[src/rtl/adc_pkg.sv]
// adc_pkg
//   Shared definitions for the PCF8591 scan scheduler slice.
//   - FSM state encoding (plain logic constants so older tools can read them)
//   - PCF8591 control-byte field positions
//   - CHAN_NONE marker used to force a dummy read after a channel switch
//   - ctrl_byte(): builds the control byte for a single-channel read
package adc_pkg;

    typedef logic [2:0] state_t;

    localparam state_t ST_IDLE      = 3'd0;
    localparam state_t ST_WAIT_TICK = 3'd1;
    localparam state_t ST_ISSUE     = 3'd2;
    localparam state_t ST_WAIT_DONE = 3'd3;
    localparam state_t ST_EVAL      = 3'd4;

    // PCF8591 control byte fields
    localparam int CTRL_AUTOINC_BIT = 2;
    localparam int CTRL_AOUT_EN_BIT = 6;

    // Out-of-range channel code: never equal to a real channel
    localparam logic [2:0] CHAN_NONE = 3'b100;

    // Single-channel read, no auto-increment, analog output disabled
    function automatic logic [7:0] ctrl_byte(input logic [1:0] chan);
        logic [7:0] b;
        b                   = 8'h00;
        b[1:0]              = chan;
        b[CTRL_AUTOINC_BIT] = 1'b0;
        b[CTRL_AOUT_EN_BIT] = 1'b0;
        return b;
    endfunction

endpackage

[src/rtl/adc_next_chan.sv]
// adc_next_chan
//   Combinational cyclic priority picker. Returns the first set mask bit
//   strictly after cur_chan, wrapping 3->0. cur_chan itself is the last
//   candidate, so a single-bit mask always reselects the same channel.
// Ports:
//   mask      in  4  channel enable mask
//   cur_chan  in  2  channel used in the previous slot
//   next_chan out 2  selected channel (cur_chan when nothing found)
//   found     out 1  at least one mask bit set
module adc_next_chan (
    input  logic [3:0] mask,
    input  logic [1:0] cur_chan,
    output logic [1:0] next_chan,
    output logic       found
);

    logic [1:0] idx;

    // Walk offsets from farthest to nearest so the nearest hit wins.
    always_comb begin
        next_chan = cur_chan;
        found     = 1'b0;
        idx       = 2'd0;
        for (int k = 4; k >= 1; k--) begin
            idx = cur_chan + 2'(k);
            if (mask[idx]) begin
                next_chan = idx;
                found     = 1'b1;
            end
        end
    end

endmodule

[src/rtl/adc_scan_sched.sv]
// adc_scan_sched
//   Sequences the PCF8591 I2C transaction engine round-robin across the
//   enabled ADC inputs, one conversion slot per interval tick. A PCF8591
//   read returns the previous conversion, so after every channel change the
//   first byte is thrown away and the read repeated. Failed transactions are
//   retried up to MAX_RETRY times before the channel is skipped for the slot.
// Ports:
//   clk_in, rst_in           clock, async active-high reset
//   enable_in, chan_mask_in  scan enable and channel mask (bit n = AIN n)
//   xfer_req_out/ctrl_out    request level and control byte to the engine
//   xfer_done_in/data_in     completion pulse with read byte
//   xfer_err_in              NACK/abort pulse
//   sample_valid/chan/data   fresh sample publication
//   ch_data_out              last fresh sample per channel, ch n at [8n+7:8n]
//   err_flags_out            sticky per-channel skip flags
//   busy_out                 scheduler not idle
module adc_scan_sched
    import adc_pkg::*;
#(
    parameter logic [15:0] INTERVAL  = 16'd50000,
    parameter logic [19:0] TIMEOUT   = 20'd500000,
    parameter int          MAX_RETRY = 2
) (
    input  logic        clk_in,
    input  logic        rst_in,
    input  logic        enable_in,
    input  logic [3:0]  chan_mask_in,
    output logic        xfer_req_out,
    output logic [7:0]  xfer_ctrl_out,
    input  logic        xfer_done_in,
    input  logic [7:0]  xfer_data_in,
    input  logic        xfer_err_in,
    output logic        sample_valid_out,
    output logic [1:0]  sample_chan_out,
    output logic [7:0]  sample_data_out,
    output logic [31:0] ch_data_out,
    output logic [3:0]  err_flags_out,
    output logic        busy_out
);

    localparam int RW = (MAX_RETRY > 0) ? $clog2(MAX_RETRY + 1) : 1;

    state_t          state;
    logic [15:0]     ival_cnt;
    logic [19:0]     tmo_cnt;
    logic [RW-1:0]   retry;
    logic [1:0]      cur_chan;
    logic [2:0]      last_chan;
    logic            xfer_ok;
    logic [7:0]      xfer_byte;
    logic            tick;
    logic [1:0]      next_chan;
    logic            found;

    adc_next_chan u_next_chan (
        .mask      (chan_mask_in),
        .cur_chan  (cur_chan),
        .next_chan (next_chan),
        .found     (found)
    );

    assign tick     = (ival_cnt == INTERVAL - 16'd1);
    assign busy_out = (state != ST_IDLE);

    // Free-running slot pacing counter; a tick that lands while a slot is
    // still in progress is simply missed and the next one is used.
    always_ff @(posedge clk_in or posedge rst_in) begin
        if (rst_in) begin
            ival_cnt <= '0;
        end else if (tick) begin
            ival_cnt <= '0;
        end else begin
            ival_cnt <= ival_cnt + 16'd1;
        end
    end

    // Scheduler FSM. cur_chan resets to 3 so the first selection starts
    // the search at AIN0.
    always_ff @(posedge clk_in or posedge rst_in) begin
        if (rst_in) begin
            state            <= ST_IDLE;
            tmo_cnt          <= '0;
            retry            <= '0;
            cur_chan         <= 2'd3;
            last_chan        <= CHAN_NONE;
            xfer_ok          <= 1'b0;
            xfer_byte        <= 8'h00;
            xfer_req_out     <= 1'b0;
            xfer_ctrl_out    <= 8'h00;
            sample_valid_out <= 1'b0;
            sample_chan_out  <= 2'd0;
            sample_data_out  <= 8'h00;
            ch_data_out      <= '0;
            err_flags_out    <= '0;
        end else begin
            sample_valid_out <= 1'b0;
            case (state)
                ST_IDLE: begin
                    if (enable_in && (chan_mask_in != 4'd0)) begin
                        state <= ST_WAIT_TICK;
                    end
                end
                ST_WAIT_TICK: begin
                    if (tick) begin
                        if (enable_in && found) begin
                            cur_chan <= next_chan;
                            state    <= ST_ISSUE;
                        end else begin
                            state <= ST_IDLE;
                        end
                    end
                end
                ST_ISSUE: begin
                    xfer_ctrl_out <= ctrl_byte(cur_chan);
                    xfer_req_out  <= 1'b1;
                    tmo_cnt       <= '0;
                    state         <= ST_WAIT_DONE;
                end
                ST_WAIT_DONE: begin
                    // err takes precedence when both pulses coincide
                    if (xfer_err_in || xfer_done_in || (tmo_cnt == TIMEOUT - 20'd1)) begin
                        xfer_req_out <= 1'b0;
                        xfer_ok      <= xfer_done_in && !xfer_err_in;
                        xfer_byte    <= xfer_data_in;
                        state        <= ST_EVAL;
                    end else begin
                        tmo_cnt <= tmo_cnt + 20'd1;
                    end
                end
                ST_EVAL: begin
                    if (xfer_ok) begin
                        if ({1'b0, cur_chan} != last_chan) begin
                            // stale byte from the previous channel: reread
                            last_chan <= {1'b0, cur_chan};
                            state     <= ST_ISSUE;
                        end else begin
                            sample_valid_out              <= 1'b1;
                            sample_chan_out               <= cur_chan;
                            sample_data_out               <= xfer_byte;
                            ch_data_out[8*cur_chan +: 8]  <= xfer_byte;
                            err_flags_out[cur_chan]       <= 1'b0;
                            retry                         <= '0;
                            state                         <= ST_WAIT_TICK;
                        end
                    end else begin
                        // engine state unknown after a failure: force a dummy read
                        last_chan <= CHAN_NONE;
                        if (retry < RW'(MAX_RETRY)) begin
                            retry <= retry + 1'b1;
                            state <= ST_ISSUE;
                        end else begin
                            err_flags_out[cur_chan] <= 1'b1;
                            retry                   <= '0;
                            state                   <= ST_WAIT_TICK;
                        end
                    end
                end
                default: state <= ST_IDLE;
            endcase
        end
    end

endmodule

[config.mk]
export PLATFORM = ihp-sg13g2
export DESIGN_NAME = adc_scan_sched
export DESIGN_NICKNAME = d
export VERILOG_FILES = /design/src/rtl/adc_pkg.sv /design/src/rtl/adc_next_chan.sv /design/src/rtl/adc_scan_sched.sv
export SDC_FILE = /design/constraint.sdc
export NUM_CORES = 1
export LEC_CHECK = 0
export BUFFER_PORTS_ARGS = -buffer_cell sg13g2_buf_2
export CORE_MARGIN = 22
export CORE_UTILIZATION = 35
export DETAILED_ROUTE_END_ITERATION = 7
export PLACE_DENSITY = 0.59
export SYNTH_ARGS = -nofsm -noshare
export SYNTH_HDL_FRONTEND = slang
export SYNTH_SLANG_ARGS = --single-unit
[constraint.sdc]
create_clock -name clk_in -period 2.5 [get_ports clk_in]
set_input_delay 0.5 -clock clk_in [delete_from_list [all_inputs] [get_ports clk_in]]
set_output_delay 0.5 -clock clk_in [all_outputs]
set_load 0.01 [all_outputs]
; ---- Yosys cells after proc, flatten, opt, wreduce, memory -nomap -nowiden
; Cells that the tools add are included.
[totals]
ff_bits = 105
input_bits = 17
output_inout_bits = 57
elab_cells = 111
[classes]
add_sub_neg = 7
n_lt_le_gt_ge = 6
n_eq_ne = 14
n_shift = 2
n_mux = 42
bitwise = 4
n_reduce_logical = 21
[op_table]
columns = cell, n
row1 = $pmux 20 s2, 1
row2 = $neg 5->34, 1
row3 = $shift 8x34->32 const A, 1
row4 = $shiftx 8x34->32, 1
row5 = $bwmux 32, 1
row6 = $add 20x1->20 const B, 1
row7 = $eq 20x19->1 const B, 1
row8 = $mux 20, 1
row9 = $mux 2, 9
row10 = $mux 3, 6
row11 = $add 16x1->16 const B, 1
row12 = $eq 16x16->1 const B, 1
row13 = $mux 16, 1
row14 = $pmux 3 s5, 1
row15 = $mux 1, 13
row16 = $lt 2x3->1 const B, 4
row17 = $mux 4, 3
row18 = $ne 2x2->1 const B, 6
row19 = $reduce_and 2->1, 5
row20 = $reduce_and 3->1, 3
row21 = $bmux 1 s2, 4
row22 = $eq 3x2->1 const B, 2
row23 = $reduce_bool 3->1, 2
row24 = $add 2x1->2 const B, 2
row25 = other kinds (20), 25

; ---- Logic depth before layout (Yosys ltp)
; Gate-level depths: netlist of run 1.
[logic_depth]
ltp_word = 10
ltp_mapped = 9
ltp_nobuf = 6

; ---- Cells and area by module
; Synthesis of run 1 repeated with hierarchy kept, for this count alone.
[unflattened]
hier_cells = 412
area_unflattened_um2 = 8616.6
[by_module_without_submodules]
columns = module, instances, cells_per_inst, area_each_um2, seq_area_each_um2
row1 = adc_scan_sched, 1, 398, 8462.4, 5143.8
row2 = adc_next_chan, 1, 14, 154.2, 0.0

; ---- Worst setup path before layout of run 1
; OpenSTA, ideal clock, no wires.
[synth_timing]
kind = in2reg
start = in xfer_err_in
end = reg tmo_cnt[10]
setup_ns = 0.122
arrival_time_ns = 1.217
required_time_ns = 2.378
setup_slack_ns = 1.161
cell_stages = 6
n_path_buf = 0
path_cell_list = nor2_1 > nand2_1 > a21oi_2 > nand4_1 > xor2_1 > nor2_1
[synth_between]
elab_chain_len = 4
[synth_lines]
columns = element, line_no
row1 = start: declaration, adc_scan_sched.sv:32  ; input logic xfer_err_in,
row2 = $logic_or 1x1->1 (2 in series), adc_scan_sched.sv:121  ; if (xfer_err_in || xfer_done_in || (tmo_cnt == TIMEOUT - 20'd1)) begin
row3 = $ne 2x2->1 (no source line), n/a
row4 = $reduce_and 2->1 (no source line), n/a
row5 = end signal: assignment, adc_scan_sched.sv:127  ; tmo_cnt <= tmo_cnt + 20'd1;
row6 = end: declaration, adc_scan_sched.sv:45  ; logic [19:0] tmo_cnt;
; No other way between the ends.
; A chain may end at the register's enable or synchronous reset.

; ---- Final worst setup path of run 1
[layout_timing]
start = reg tmo_cnt[15]
end = reg xfer_byte[1]
[layout_between]
elab_chain_len = 3
[layout_lines]
columns = element, line_no
row1 = $eq 20x19->1, adc_scan_sched.sv:121
row2 = $logic_or 1x1->1, adc_scan_sched.sv:121
row3 = $reduce_and 2->1 (no source line), n/a
row4 = end signal: assignment, adc_scan_sched.sv:124  ; xfer_byte <= xfer_data_in;
row5 = end: declaration, adc_scan_sched.sv:50  ; logic [7:0] xfer_byte;
; No other way between the ends.

==> summary.txt, run 1 <==
Critical path
  – Setup CP Type: reg -> reg
  – Slowest stage delay, CP: 0.27 ns
  – Worst-path fanout max: 8
  – Crit path arrival time: 1.84 ns
  – Critical Path Start Type: flop
  – Slowest-stage cell, CP: buf_1
  – Worst Path Required: 2.68 ns
  – CP cell instances: and4_2 > nand4_1 > nor3_2 > nor2b_2 > nor2_2 > buf_1 > mux2_1
  – Critical Path Sink Type: flop

Timing
  – Worst-Margin Slew: 0.308 ns
  – Min Hold Slack: 0.278 ns
  – RSZ-0062 raised after global routing: no
  – Pins over their fanout limit: 1
  – Max transition margin: 87.7%
  – TNS Setup: 0 ns
  – Slew Viols, Final: 0
  – Max Freq: 603 MHz
  – Tcrit/Tclk final: 66.4%
  – Final setup violation count: 0
  – Hold Fails Final Rpt: 0
  – Minimum clock period: 1.66 ns
  – Clock skew: 0.00624 ns

GRT
  – Largest net degree at the start of global routing: 17
  – Most used routing layer: Metal2
  – Gr ovfl total: 0
  – Metal4 Track Usage GR: 0%
  – GR Util Metal3: 8.52%
  – Vias in the first global route: 3393
  – GRT Metal2 Usage: 11.6%
  – First-pass GRT wire length: 23100 um
  – Initial antenna violation count: 0
  – Overall routing resource usage: 4.96%

Pwr
  – Flop pwr share: 59.1%
  – Maximum VDD drop: 3.72 mV
  – Switching Fraction: 18.0%
  – Combinational group share of total power: 8.6%
  – Power Density: 443 nW/um^2
  – Clock power share: 32.2%
  – P_int: 0.00368 W
  – Switching power total: 0.000809 W
  – P_leak: 957 nW

Detailed routing
  – Antenna Violating Nets Remaining: 0
  – Initial drt markers: 121
  – Via-to-Cell Ratio: 6.18
  – Vias: 3215
  – Pre-antenna DRT Iters: 4
  – Drt wl/cell: 28.4 um
  – Total Wirelength: 14700 um
  – Residual DRC count: 0

Floorplan
  – Core area: 24400 um^2
  – Die extent in y: 202 um
  – Num ports: 74
  – # rows: 41
  – Die X: 202 um
  – N_taps: 0
  – Die Area: 40700 um^2
  – Initial Util: 35.7%

Synthesis
  – Most frequent cell after synthesis: dfrbpq_1
  – Syn Area/Cell: 20.7 um^2
  – Ys Warns: 1
  – Complex-gate fraction of the synthesized area: 4.25%
  – Dominant cell type by area after synthesis: dfrbpq_1
  – Netlist cell types: 36
  – Yosys reg bits: 105
  – Seq/Total Area, Yosys: 59.0%
  – Main combinational cell family by area after synthesis: simple AND/OR/NAND/NOR gates
  – Syn Std Cell Area: 8720 um^2
  – Yosys top cell area share: 59.0%
  – Leading post-synthesis cells by instance count: dfrbpq_1 (105), mux2_1 (57), nor2_1 (36)
  – Largest cells by area after synthesis: dfrbpq_1 (59%), mux2_1 (12%), nor2_1 (3.0%), xnor2_1 (2.8%), nand2_1 (2.2%)
  – Synth Flop Type: dfrbpq_1
  – Post-synthesis mux area share: 11.9%
  – Simple-gate portion of the synthesized area: 16.2%
  – XOR/XNOR Fraction of Synth Area: 4.83%
  – Cell count after synthesis: 421

Placed design
  – Port bufs: 67
  – Placed cell areas: 9330 um^2
  – Detailed Place HPWL: 11300 um
  – Routability cong.: 0.559

Run status
  – Violated checks: fanout limit
  – Status: finished with violations

Job
  – Max-cap viol count: 0

Final layout
  – Fillcell total: 1434
  – Register area: 5140 um^2
  – # diodes: 0
  – Area of the multi-input gates: 3240 um^2
  – Design area: 10100 um^2
  – # nets final: 532
  – Share of cells above drive strength 1: 19.2%
  – Area grow syn2layout: 16.1%

CTS
  – Post-cts resize count: 0
  – TritonCTS clock tree: built
  – Root buf cell: buf_8
  – H-tree depth: 4
  – Clock transition at path regs: 0.03 ns
  – Cts hold-fix bufs: 0
  – CTS Buf Count: 17
  – Clock Latency Late Sink: 0.30 ns
  – Clock Path Buffers: 2
  – # clock sinks: 105
  – Post-CTS Setup Inserts: 0

Min path
  – Hold Path Class: reg -> reg
==> placed cells by master, fill, tap and decap left out, types with 9 or more instances in the layout <==
master    instances
buf_16           16
nor2_1           36
nor3_1           13
buf_2            71
nand3_1           9
o21ai_1          18
dfrbpq_1        105
nand4_1          11
nand2b_1         10
and2_1           11
nand2_1          26
buf_1            26
inv_1            19
xnor2_1          17
mux2_1           57
xor2_1           12
==> final timing paths <==
path                       slack [ns]  cells past startpoint              from                  to
hold reg to reg                  0.28                      2  xfer_ctrl_out[1]    xfer_ctrl_out[1]
setup / recovery                 0.84                      7       tmo_cnt[15]        xfer_byte[1]
setup reg to reg                 0.84                      7       tmo_cnt[15]        xfer_byte[1]
min in group asynchronous        0.46                      2            rst_in         ival_cnt[0]
hold / removal                   0.28                      2  xfer_ctrl_out[1]    xfer_ctrl_out[1]
max in group asynchronous        1.33                      5            rst_in  sample_data_out[1]
==> routing by layer <==
layer	part of all wire [%]	routed length (um)
Metal5	0	0
Metal4	1.4	209
Metal3	47	6930
Metal2	52	7610
==> power by group through the flow <==
stage	Clock, W	Combinational (W)	Sequential [W]
6_report	0.00145	0.000387	0.00265
5_1_grt	0.00154	0.000437	0.00268
4_1_cts	0.00148	0.000392	0.00266
3_5_place_dp	0	0.000388	0.00268
3_3_place_gp	0	0.000383	0.00268
2_1_floorplan	0	0.000319	0.00263
==> area by class of cell <==
cell class	count	area share, %
flip-flops and latches	105	50.8
inverters	13	0.717
tie cells	6	0.430
clock inverters	7	0.376
repair buffers	97	8.23
clock buffers	17	7.40
multi-input cells	275	32.0
==> kinds of logic after synthesis <==
kind of cell | count (synthesis)
and+or+nand+nor | 153
DFF | 105
muxes | 57
buffers and inverters | 40
AOI/OAI and AO/OA | 36
xor gates and xnor gates | 29
other | 1
==> worst max-delay path, delay by kind of cell, from the launching register on <==
family	cells	cell delay, ns
and+or+nand+nor	5	0.84
muxes	1	0.23
DFF	1	0.21
buffers and inverters	1	0.27
==> through the flow <==
| step | instances | utilization (%) | setup WS, ns | total power, W |
|---|---|---|---|---|
| detailed placement | 496 | 38.3 | 0.834 | 0.00307 |
| global placement | 496 | 38.3 | 0.898 | 0.00306 |
| floorplan | 426 | - | 0.873 | 0.00295 |
| global route | 520 | 41.5 | 0.707 | 0.00465 |
| finish | 520 | 41.5 | 0.841 | 0.00449 |
| CTS | 520 | 41.5 | 0.838 | 0.00453 |
==> sequential cells by signal, summed over array words and instances (netlist names) <==
signal,flops
xfer_byte,8
last_chan,3
tmo_cnt,20
sample_data_out,8
xfer_ctrl_out,2
retry,2
state,3
ch_data_out,32
cur_chan,2
xfer_req_out,1
sample_valid_out,1
sample_chan_out,2
ival_cnt,16
err_flags_out,4
xfer_ok,1
(Power assumes the default switching activity.)
==> inputs of run 2 (changes only) <==
--- a/config.mk
+++ b/config.mk
@@ -9,7 +9,7 @@
 export CORE_MARGIN = 22
 export CORE_UTILIZATION = 35
 export DETAILED_ROUTE_END_ITERATION = 7
-export PLACE_DENSITY = 0.59
+export PLACE_DENSITY = 0.57
 export SYNTH_ARGS = -nofsm -noshare
 export SYNTH_HDL_FRONTEND = slang
 export SYNTH_SLANG_ARGS = --single-unit
==> constraint.sdc (replaced) <==
create_clock -name clk_in -period 1.6 [get_ports clk_in]
set_input_delay 0.32 -clock clk_in [delete_from_list [all_inputs] [get_ports clk_in]]
set_output_delay 0.32 -clock clk_in [all_outputs]
set_load 0.01 [all_outputs]
==> run 2 against run 1 <==
Compared with the run above:
- the run still ends with fanout limit unresolved
- die area stayed put
- maximum frequency grew 14%
- global-route usage grew 0.14 points
- largest power group unchanged
==> summary.txt, run 2 (synthesis results as in run 1) <==
Critical path
  – Worst Path Required: 1.78 ns (was 2.68 ns)
  – RR Startpoint: cur_chan[0] (was tmo_cnt[15])
  – Worst R2R End: ch_data_out[8] (was xfer_byte[1])
  – Critical Path Sink: ch_data_out[8] (was xfer_byte[1])
  – Critical Path Start Type: flop (unchanged)
  – Setup CP Type: reg -> reg (unchanged)
  – Crit path arrival time: 1.64 ns (was 1.84 ns)
  – Critical Path Sink Type: flop (unchanged)
  – Critical path origin: cur_chan[0] (was tmo_cnt[15])
  – Reg2Reg Depth: 5 (was 7)
  – Worst-path fanout max: 8 (unchanged)
  – R2R setup slack: 0.14 ns (was 0.84 ns)

Detailed routing
  – Via-to-Cell Ratio: 6.12 (was 6.18)
  – Pre-antenna DRT Iters: 4 (unchanged)
  – Residual DRC count: 0 (unchanged)
  – Total Wirelength: 15100 um (was 14700 um)
  – Vias: 3212 (was 3215)
  – Antenna Violating Nets Remaining: 0 (unchanged)
  – Initial drt markers: 122 (was 121)
  – Drt wl/cell: 28.7 um (was 28.4 um)

CTS
  – H-tree depth: 4 (unchanged)
  – Clock Path Buffers: 2 (unchanged)
  – TritonCTS clock tree: built (unchanged)
  – Post-cts resize count: 0 (unchanged)
  – Root buf cell: buf_8 (unchanged)
  – # clock sinks: 105 (unchanged)
  – Cts hold-fix bufs: 0 (unchanged)
  – Clock Latency Late Sink: 0.30 ns (about the same)
  – Post-CTS Setup Inserts: 0 (unchanged)
  – CTS Buf Count: 17 (unchanged)
  – Clock transition at path regs: 0.03 ns (about the same)

Final layout
  – # nets final: 537 (was 532)
  – Largest register FFs: 32 (unchanged)
  – # diodes: 0 (unchanged)
  – Register area: 5140 um^2 (unchanged)
  – Most common cell after layout, fill and taps aside: dfrbpq_1 (unchanged)
  – Fillcell total: 1442 (was 1434)
  – Biggest register: ch_data_out (unchanged)
  – Area grow syn2layout: 16.6% (was 16.1%)
  – Share of cells above drive strength 1: 19.0% (was 19.2%)
  – Area of the multi-input gates: 3240 um^2 (unchanged)
  – Biggest regs: ch_data_out (32), tmo_cnt (20), ival_cnt (16) (unchanged)
  – Commonest cells after routing, fill and taps aside: dfrbpq_1 (105), buf_2 (70), mux2_1 (57) (was dfrbpq_1 (105), buf_2 (71), mux2_1 (57))

Placed design
  – Routability cong.: 0.552 (was 0.559)
  – Detailed Place HPWL: 11700 um (was 11300 um)
  – Port bufs: 67 (unchanged)

Timing
  – Clock skew: 0.00638 ns (was 0.00624 ns)
  – Minimum clock period: 1.46 ns (was 1.66 ns)
  – Slew Viols, Final: 0 (unchanged)
  – Max Freq: 684 MHz (was 603 MHz)
  – Pins over their fanout limit: 1 (unchanged)
  – TNS Setup: 0 ns (unchanged)
  – Min Hold Slack: 0.209 ns (was 0.278 ns)
  – RSZ-0062 raised after global routing: no (unchanged)
  – Worst-Margin Slew: 0.286 ns (was 0.308 ns)
  – Hold Fails Final Rpt: 0 (unchanged)
  – Max transition margin: 88.6% (was 87.7%)
  – Final setup violation count: 0 (unchanged)
  – Tcrit/Tclk final: 91.3% (was 66.4%)

Floorplan
  – Num ports: 74 (unchanged)
  – Die X: 202 um (unchanged)
  – Die extent in y: 202 um (unchanged)
  – Core area: 24400 um^2 (unchanged)
  – # rows: 41 (unchanged)
  – Initial Util: 35.7% (unchanged)
  – N_taps: 0 (unchanged)
  – Die Area: 40700 um^2 (unchanged)

GRT
  – Vias in the first global route: 3452 (was 3393)
  – First-pass GRT wire length: 23900 um (was 23100 um)
  – Largest net degree at the start of global routing: 17 (unchanged)
  – Overall routing resource usage: 5.10% (was 4.96%)
  – Initial antenna violation count: 0 (unchanged)
  – Gr ovfl total: 0 (unchanged)

Pwr
  – Combinational group share of total power: 8.7% (was 8.6%)
  – Switching power total: 0.00127 W (was 0.000809 W)
  – Clock power share: 32.1% (was 32.2%)
  – P_leak: 955 nW (was 957 nW)
  – Maximum VDD drop: 3.42 mV (was 3.72 mV)
  – Power Density: 691 nW/um^2 (was 443 nW/um^2)
  – Flop pwr share: 59.2% (was 59.1%)
  – P_int: 0.00575 W (was 0.00368 W)
  – Switching Fraction: 18.1% (was 18.0%)

Run status
  – Status: finished with violations (unchanged)
  – Violated checks: fanout limit (unchanged)

Job
  – Max-cap viol count: 0 (unchanged)

Min path
  – Hold Path Class: in -> reg (was reg -> reg)
[run 2: metrics by stage]
stage,total power [W],setup slack [ns],util (%),cells,cell area (um^2)
final,0.00703,0.139,41.6,525,10200
after global routing,0.00729,0.0125,41.6,525,10200
after CTS,0.00707,0.128,41.6,525,10200
after detailed placement,0.00481,0.149,38.4,501,9380
after global placement,0.00480,0.177,38.4,501,9380
after floorplan,0.00462,0.153,-,426,8750
[run 2: cell type report]
class	instances	share of cell area [%]
repair buffers	102	8.61
flip-flops and latches	105	50.6
clock buffers	17	7.37
tie cells	6	0.428
inverters	13	0.714
multi-input cells	275	31.9
clock inverters	7	0.375
[run 2: how the worst min path moves through the flow]
stage | cells after the start | slack (ns) | start | to
finish | 2 | 0.21 | xfer_data_in[6] | xfer_byte[6]
global route | 2 | 0.18 | xfer_data_in[6] | xfer_byte[6]
CTS | 2 | 0.18 | xfer_data_in[6] | xfer_byte[6]
detailed placement | 2 | 0.28 | last_chan[2] | last_chan[2]
global placement | 2 | 0.28 | xfer_ctrl_out[1] | xfer_ctrl_out[1]
floorplan | 2 | 0.26 | last_chan[2] | last_chan[2]
[run 2: metal layers]
metal,share of wire [%],routed length (um),vias up,GRT usage [%]
Metal1,-,-,1718,-
Metal4,0.43,64,0,0
Metal3,49,7400,13,8.90
Metal5,0,0,-,0
Metal2,50,7600,1481,11.8
[run 2: worst max-delay path: stages (launching register included)]
cell and delay, ns:
dfrbpq_1 0.25, xor2_1 0.13, and3_1 0.17, and3_1 0.25, and2_1 0.32, mux2_1 0.22
[run 2: power by group through the flow]
stage | registers (W) | clock network, W | logic (W)
after floorplan | 0.00412 | 0 | 0.000499
after global placement | 0.00419 | 0 | 0.000610
after detailed placement | 0.00420 | 0 | 0.000614
after CTS | 0.00416 | 0.00229 | 0.000619
after global routing | 0.00420 | 0.00240 | 0.000692
final | 0.00416 | 0.00226 | 0.000612
==> inputs of run 3 (changes only) <==
--- a/config.mk
+++ b/config.mk
@@ -5,11 +5,11 @@
 export SDC_FILE = /design/constraint.sdc
 export NUM_CORES = 1
 export LEC_CHECK = 0
-export BUFFER_PORTS_ARGS = -buffer_cell sg13g2_buf_2
 export CORE_MARGIN = 22
 export CORE_UTILIZATION = 35
 export DETAILED_ROUTE_END_ITERATION = 7
-export PLACE_DENSITY = 0.57
+export DONT_BUFFER_PORTS = 1
+export PLACE_DENSITY = 0.54
 export SYNTH_ARGS = -nofsm -noshare
 export SYNTH_HDL_FRONTEND = slang
 export SYNTH_SLANG_ARGS = --single-unit
==> run 3 against run 2 <==
Compared with the run above:
- the run still ends with fanout limit unresolved
- sequential share of layout area grew 3.2 points
- final area shrank 5.9%
- total power shrank 0.50%
- final cell count shrank 12%
- flip-flop and latch count is the same
- wire length shrank 1.3%
==> summary.txt, run 3 (synthesis results as in run 1) <==
Run status
  – Status: finished with violations (unchanged)
  – Violated checks: fanout limit (unchanged)

Detailed routing
  – Via-to-Cell Ratio: 6.45 (was 6.12)
  – Total Wirelength: 14900 um (was 15100 um)
  – Initial drt markers: 80 (was 122)
  – Vias: 2969 (was 3212)
  – Antenna Violating Nets Remaining: 0 (unchanged)
  – Residual DRC count: 0 (unchanged)
  – Pre-antenna DRT Iters: 4 (unchanged)
  – Drt wl/cell: 32.3 um (was 28.7 um)

Floorplan
  – Die extent in y: 202 um (unchanged)
  – Core area: 24400 um^2 (unchanged)
  – # rows: 41 (unchanged)
  – Die X: 202 um (unchanged)
  – Die Area: 40700 um^2 (unchanged)
  – Num ports: 74 (unchanged)
  – Initial Util: 35.7% (unchanged)
  – N_taps: 0 (unchanged)

Final layout
  – Biggest register: ch_data_out (unchanged)
  – Biggest regs: ch_data_out (32), tmo_cnt (20), ival_cnt (16) (unchanged)
  – Most common cell after layout, fill and taps aside: dfrbpq_1 (unchanged)
  – Final core occ: 39.2% (was 41.6%)
  – # diodes: 0 (unchanged)
  – Largest register FFs: 32 (unchanged)
  – Share of cells above drive strength 1: 6.52% (was 19.0%)
  – Area grow syn2layout: 9.66% (was 16.6%)
  – Commonest cells after routing, fill and taps aside: dfrbpq_1 (105), mux2_1 (57), nor2_1 (36), buf_1 (36), nand2_1 (26) (was dfrbpq_1 (105), buf_2 (70), mux2_1 (57))
  – # nets final: 472 (was 537)
  – Non-filler cells, final: 460 (was 525)

CTS
  – Post-CTS Setup Inserts: 0 (unchanged)
  – # clock sinks: 105 (unchanged)
  – TritonCTS clock tree: built (unchanged)
  – Post-cts resize count: 0 (unchanged)
  – Clock Path Buffers: 2 (unchanged)
  – H-tree depth: 4 (unchanged)
  – Clock Latency Late Sink: 0.30 ns (about the same)
  – Cts hold-fix bufs: 0 (unchanged)
  – Root buf cell: buf_8 (unchanged)
  – Clock transition at path regs: 0.03 ns (about the same)
  – CTS Buf Count: 17 (unchanged)

Placed design
  – Routability cong.: 0.548 (was 0.552)
  – Port bufs: 0 (was 67)
  – Cells after DPL: 436 (was 501)
  – Detailed Place HPWL: 11400 um (was 11700 um)
  – Place WS: 0.176 ns (was 0.149 ns)

Timing
  – Max Freq: 705 MHz (was 684 MHz)
  – RSZ-0062 raised after global routing: no (unchanged)
  – Setup ws final: 0.182 ns (was 0.139 ns)
  – Worst-Margin Slew: 0.284 ns (was 0.286 ns)
  – Hold Fails Final Rpt: 0 (unchanged)
  – Tcrit/Tclk final: 88.6% (was 91.3%)
  – Minimum clock period: 1.42 ns (was 1.46 ns)
  – Final setup violation count: 0 (unchanged)
  – TNS Setup: 0 ns (unchanged)
  – Pins over their fanout limit: 1 (unchanged)
  – Max transition margin: 88.7% (was 88.6%)
  – Min Hold Slack: 0.139 ns (was 0.209 ns)
  – Slew Viols, Final: 0 (unchanged)
  – Clock skew: 0.00913 ns (was 0.00638 ns)

Critical path
  – Largest delay share family, worst path: simple AND/OR/NAND/NOR gates (unchanged)
  – CP Buf/Inv Count: 1 (was 0)
  – Critical Path Sink Type: flop (unchanged)
  – Slowest stage delay, CP: 0.21 ns (was 0.32 ns)
  – Crit path arrival time: 1.60 ns (was 1.64 ns)
  – Worst-path fanout max: 8 (unchanged)
  – Slowest-stage cell, CP: and4_2 (was and2_1)
  – Worst Path Required: 1.78 ns (about the same)
  – Critical Path Start Type: flop (unchanged)
  – CP cell instances: and4_2 > nand4_1 > nor3_2 > nor2b_2 > nor2_2 > buf_2 > mux2_1 (was xor2_1 > and3_1 > and3_1 > and2_1 > mux2_1)
  – Setup CP Type: reg -> reg (unchanged)

Pwr
  – Maximum VDD drop: 6.57 mV (was 3.42 mV)
  – Switching Fraction: 18.3% (was 18.1%)
  – Clock power share: 32.6% (was 32.1%)
  – Combinational group share of total power: 7.7% (was 8.7%)
  – P_int: 0.00571 W (was 0.00575 W)
  – Power Density: 731 nW/um^2 (was 691 nW/um^2)
  – P_leak: 982 nW (was 955 nW)
  – Flop pwr share: 59.8% (was 59.2%)
  – Switching power total: 0.00128 W (was 0.00127 W)

GRT
  – Overall routing resource usage: 5.03% (was 5.10%)
  – Initial antenna violation count: 0 (unchanged)
  – Gr ovfl total: 0 (unchanged)
  – Vias in the first global route: 3157 (was 3452)
  – Largest net degree at the start of global routing: 17 (unchanged)
  – First-pass GRT wire length: 22900 um (was 23900 um)

Min path
  – Hold Path Class: in -> reg (unchanged)

Job
  – Max-cap viol count: 0 (unchanged)
[run 3: cell count changes in the layout (fill, tap and decap cells not counted)]
cell / before / now
buf_1: 31 / 36
buf_2: 70 / 1
buf_4: 1 / 0
[run 3: cell type report]
| cell class | instances | area, um^2 |
|---|---|---|
| Inverter | 13 | 72.6 |
| Sequential cell | 105 | 5140 |
| Fill cell | 1468 | 14800 |
| Clock buffer | 17 | 749 |
| Tie cell | 6 | 43.5 |
| Clock inverter | 7 | 38.1 |
| Multi-Input combinational cell | 275 | 3240 |
| Timing Repair Buffer | 37 | 270 |
[run 3: final timing paths]
path / endpoint / slack (ns) / depth (start not counted) / startpoint
worst max-delay path: xfer_byte[7] / 0.18 / 7 / tmo_cnt[17]
worst min-delay path: xfer_ok / 0.14 / 2 / xfer_done_in
worst max register to register: xfer_byte[7] / 0.18 / 7 / tmo_cnt[17]
worst min register to register: last_chan[2] / 0.29 / 2 / last_chan[2]
max in group asynchronous: cur_chan[0] / 0.86 / 3 / rst_in
min in group asynchronous: ival_cnt[7] / 0.22 / 1 / rst_in
[run 3: worst reg2reg max path, stage delays in order (launching register included)]
cell and delay [ns]:
dfrbpq_1 0.20, and4_2 0.21, nand4_1 0.21, nor3_2 0.15, nor2b_2 0.09, nor2_2 0.07
buf_2 0.18, mux2_1 0.20
[run 3: layer usage]
layer   vias to the layer above  wire length [um]  part of all wire [%]  track usage (%)
Metal3                       13              7090                    48             8.53
Metal2                     1353              7720                    52             11.9
Metal5                        -                 0                     0                0
Metal1                     1603                 -                     -                -
Metal4                        0                40                  0.27                0
[run 3: power by group through the flow]
stage | Combinational [W] | Sequential (W) | Clock, W
4_1_cts | 0.000543 | 0.00419 | 0.00232
5_1_grt | 0.000609 | 0.00422 | 0.00241
6_report | 0.000535 | 0.00418 | 0.00228
3_3_place_gp | 0.000529 | 0.00421 | 0
3_5_place_dp | 0.000537 | 0.00422 | 0
2_1_floorplan | 0.000499 | 0.00412 | 0
[run 3: stage by stage]
stage               cell area, um^2  total power (W)
global route                   9560          0.00724
finish                         9560          0.00699
floorplan                      8750          0.00462
detailed placement             8770          0.00476
CTS                            9560          0.00705
global placement               8770          0.00474
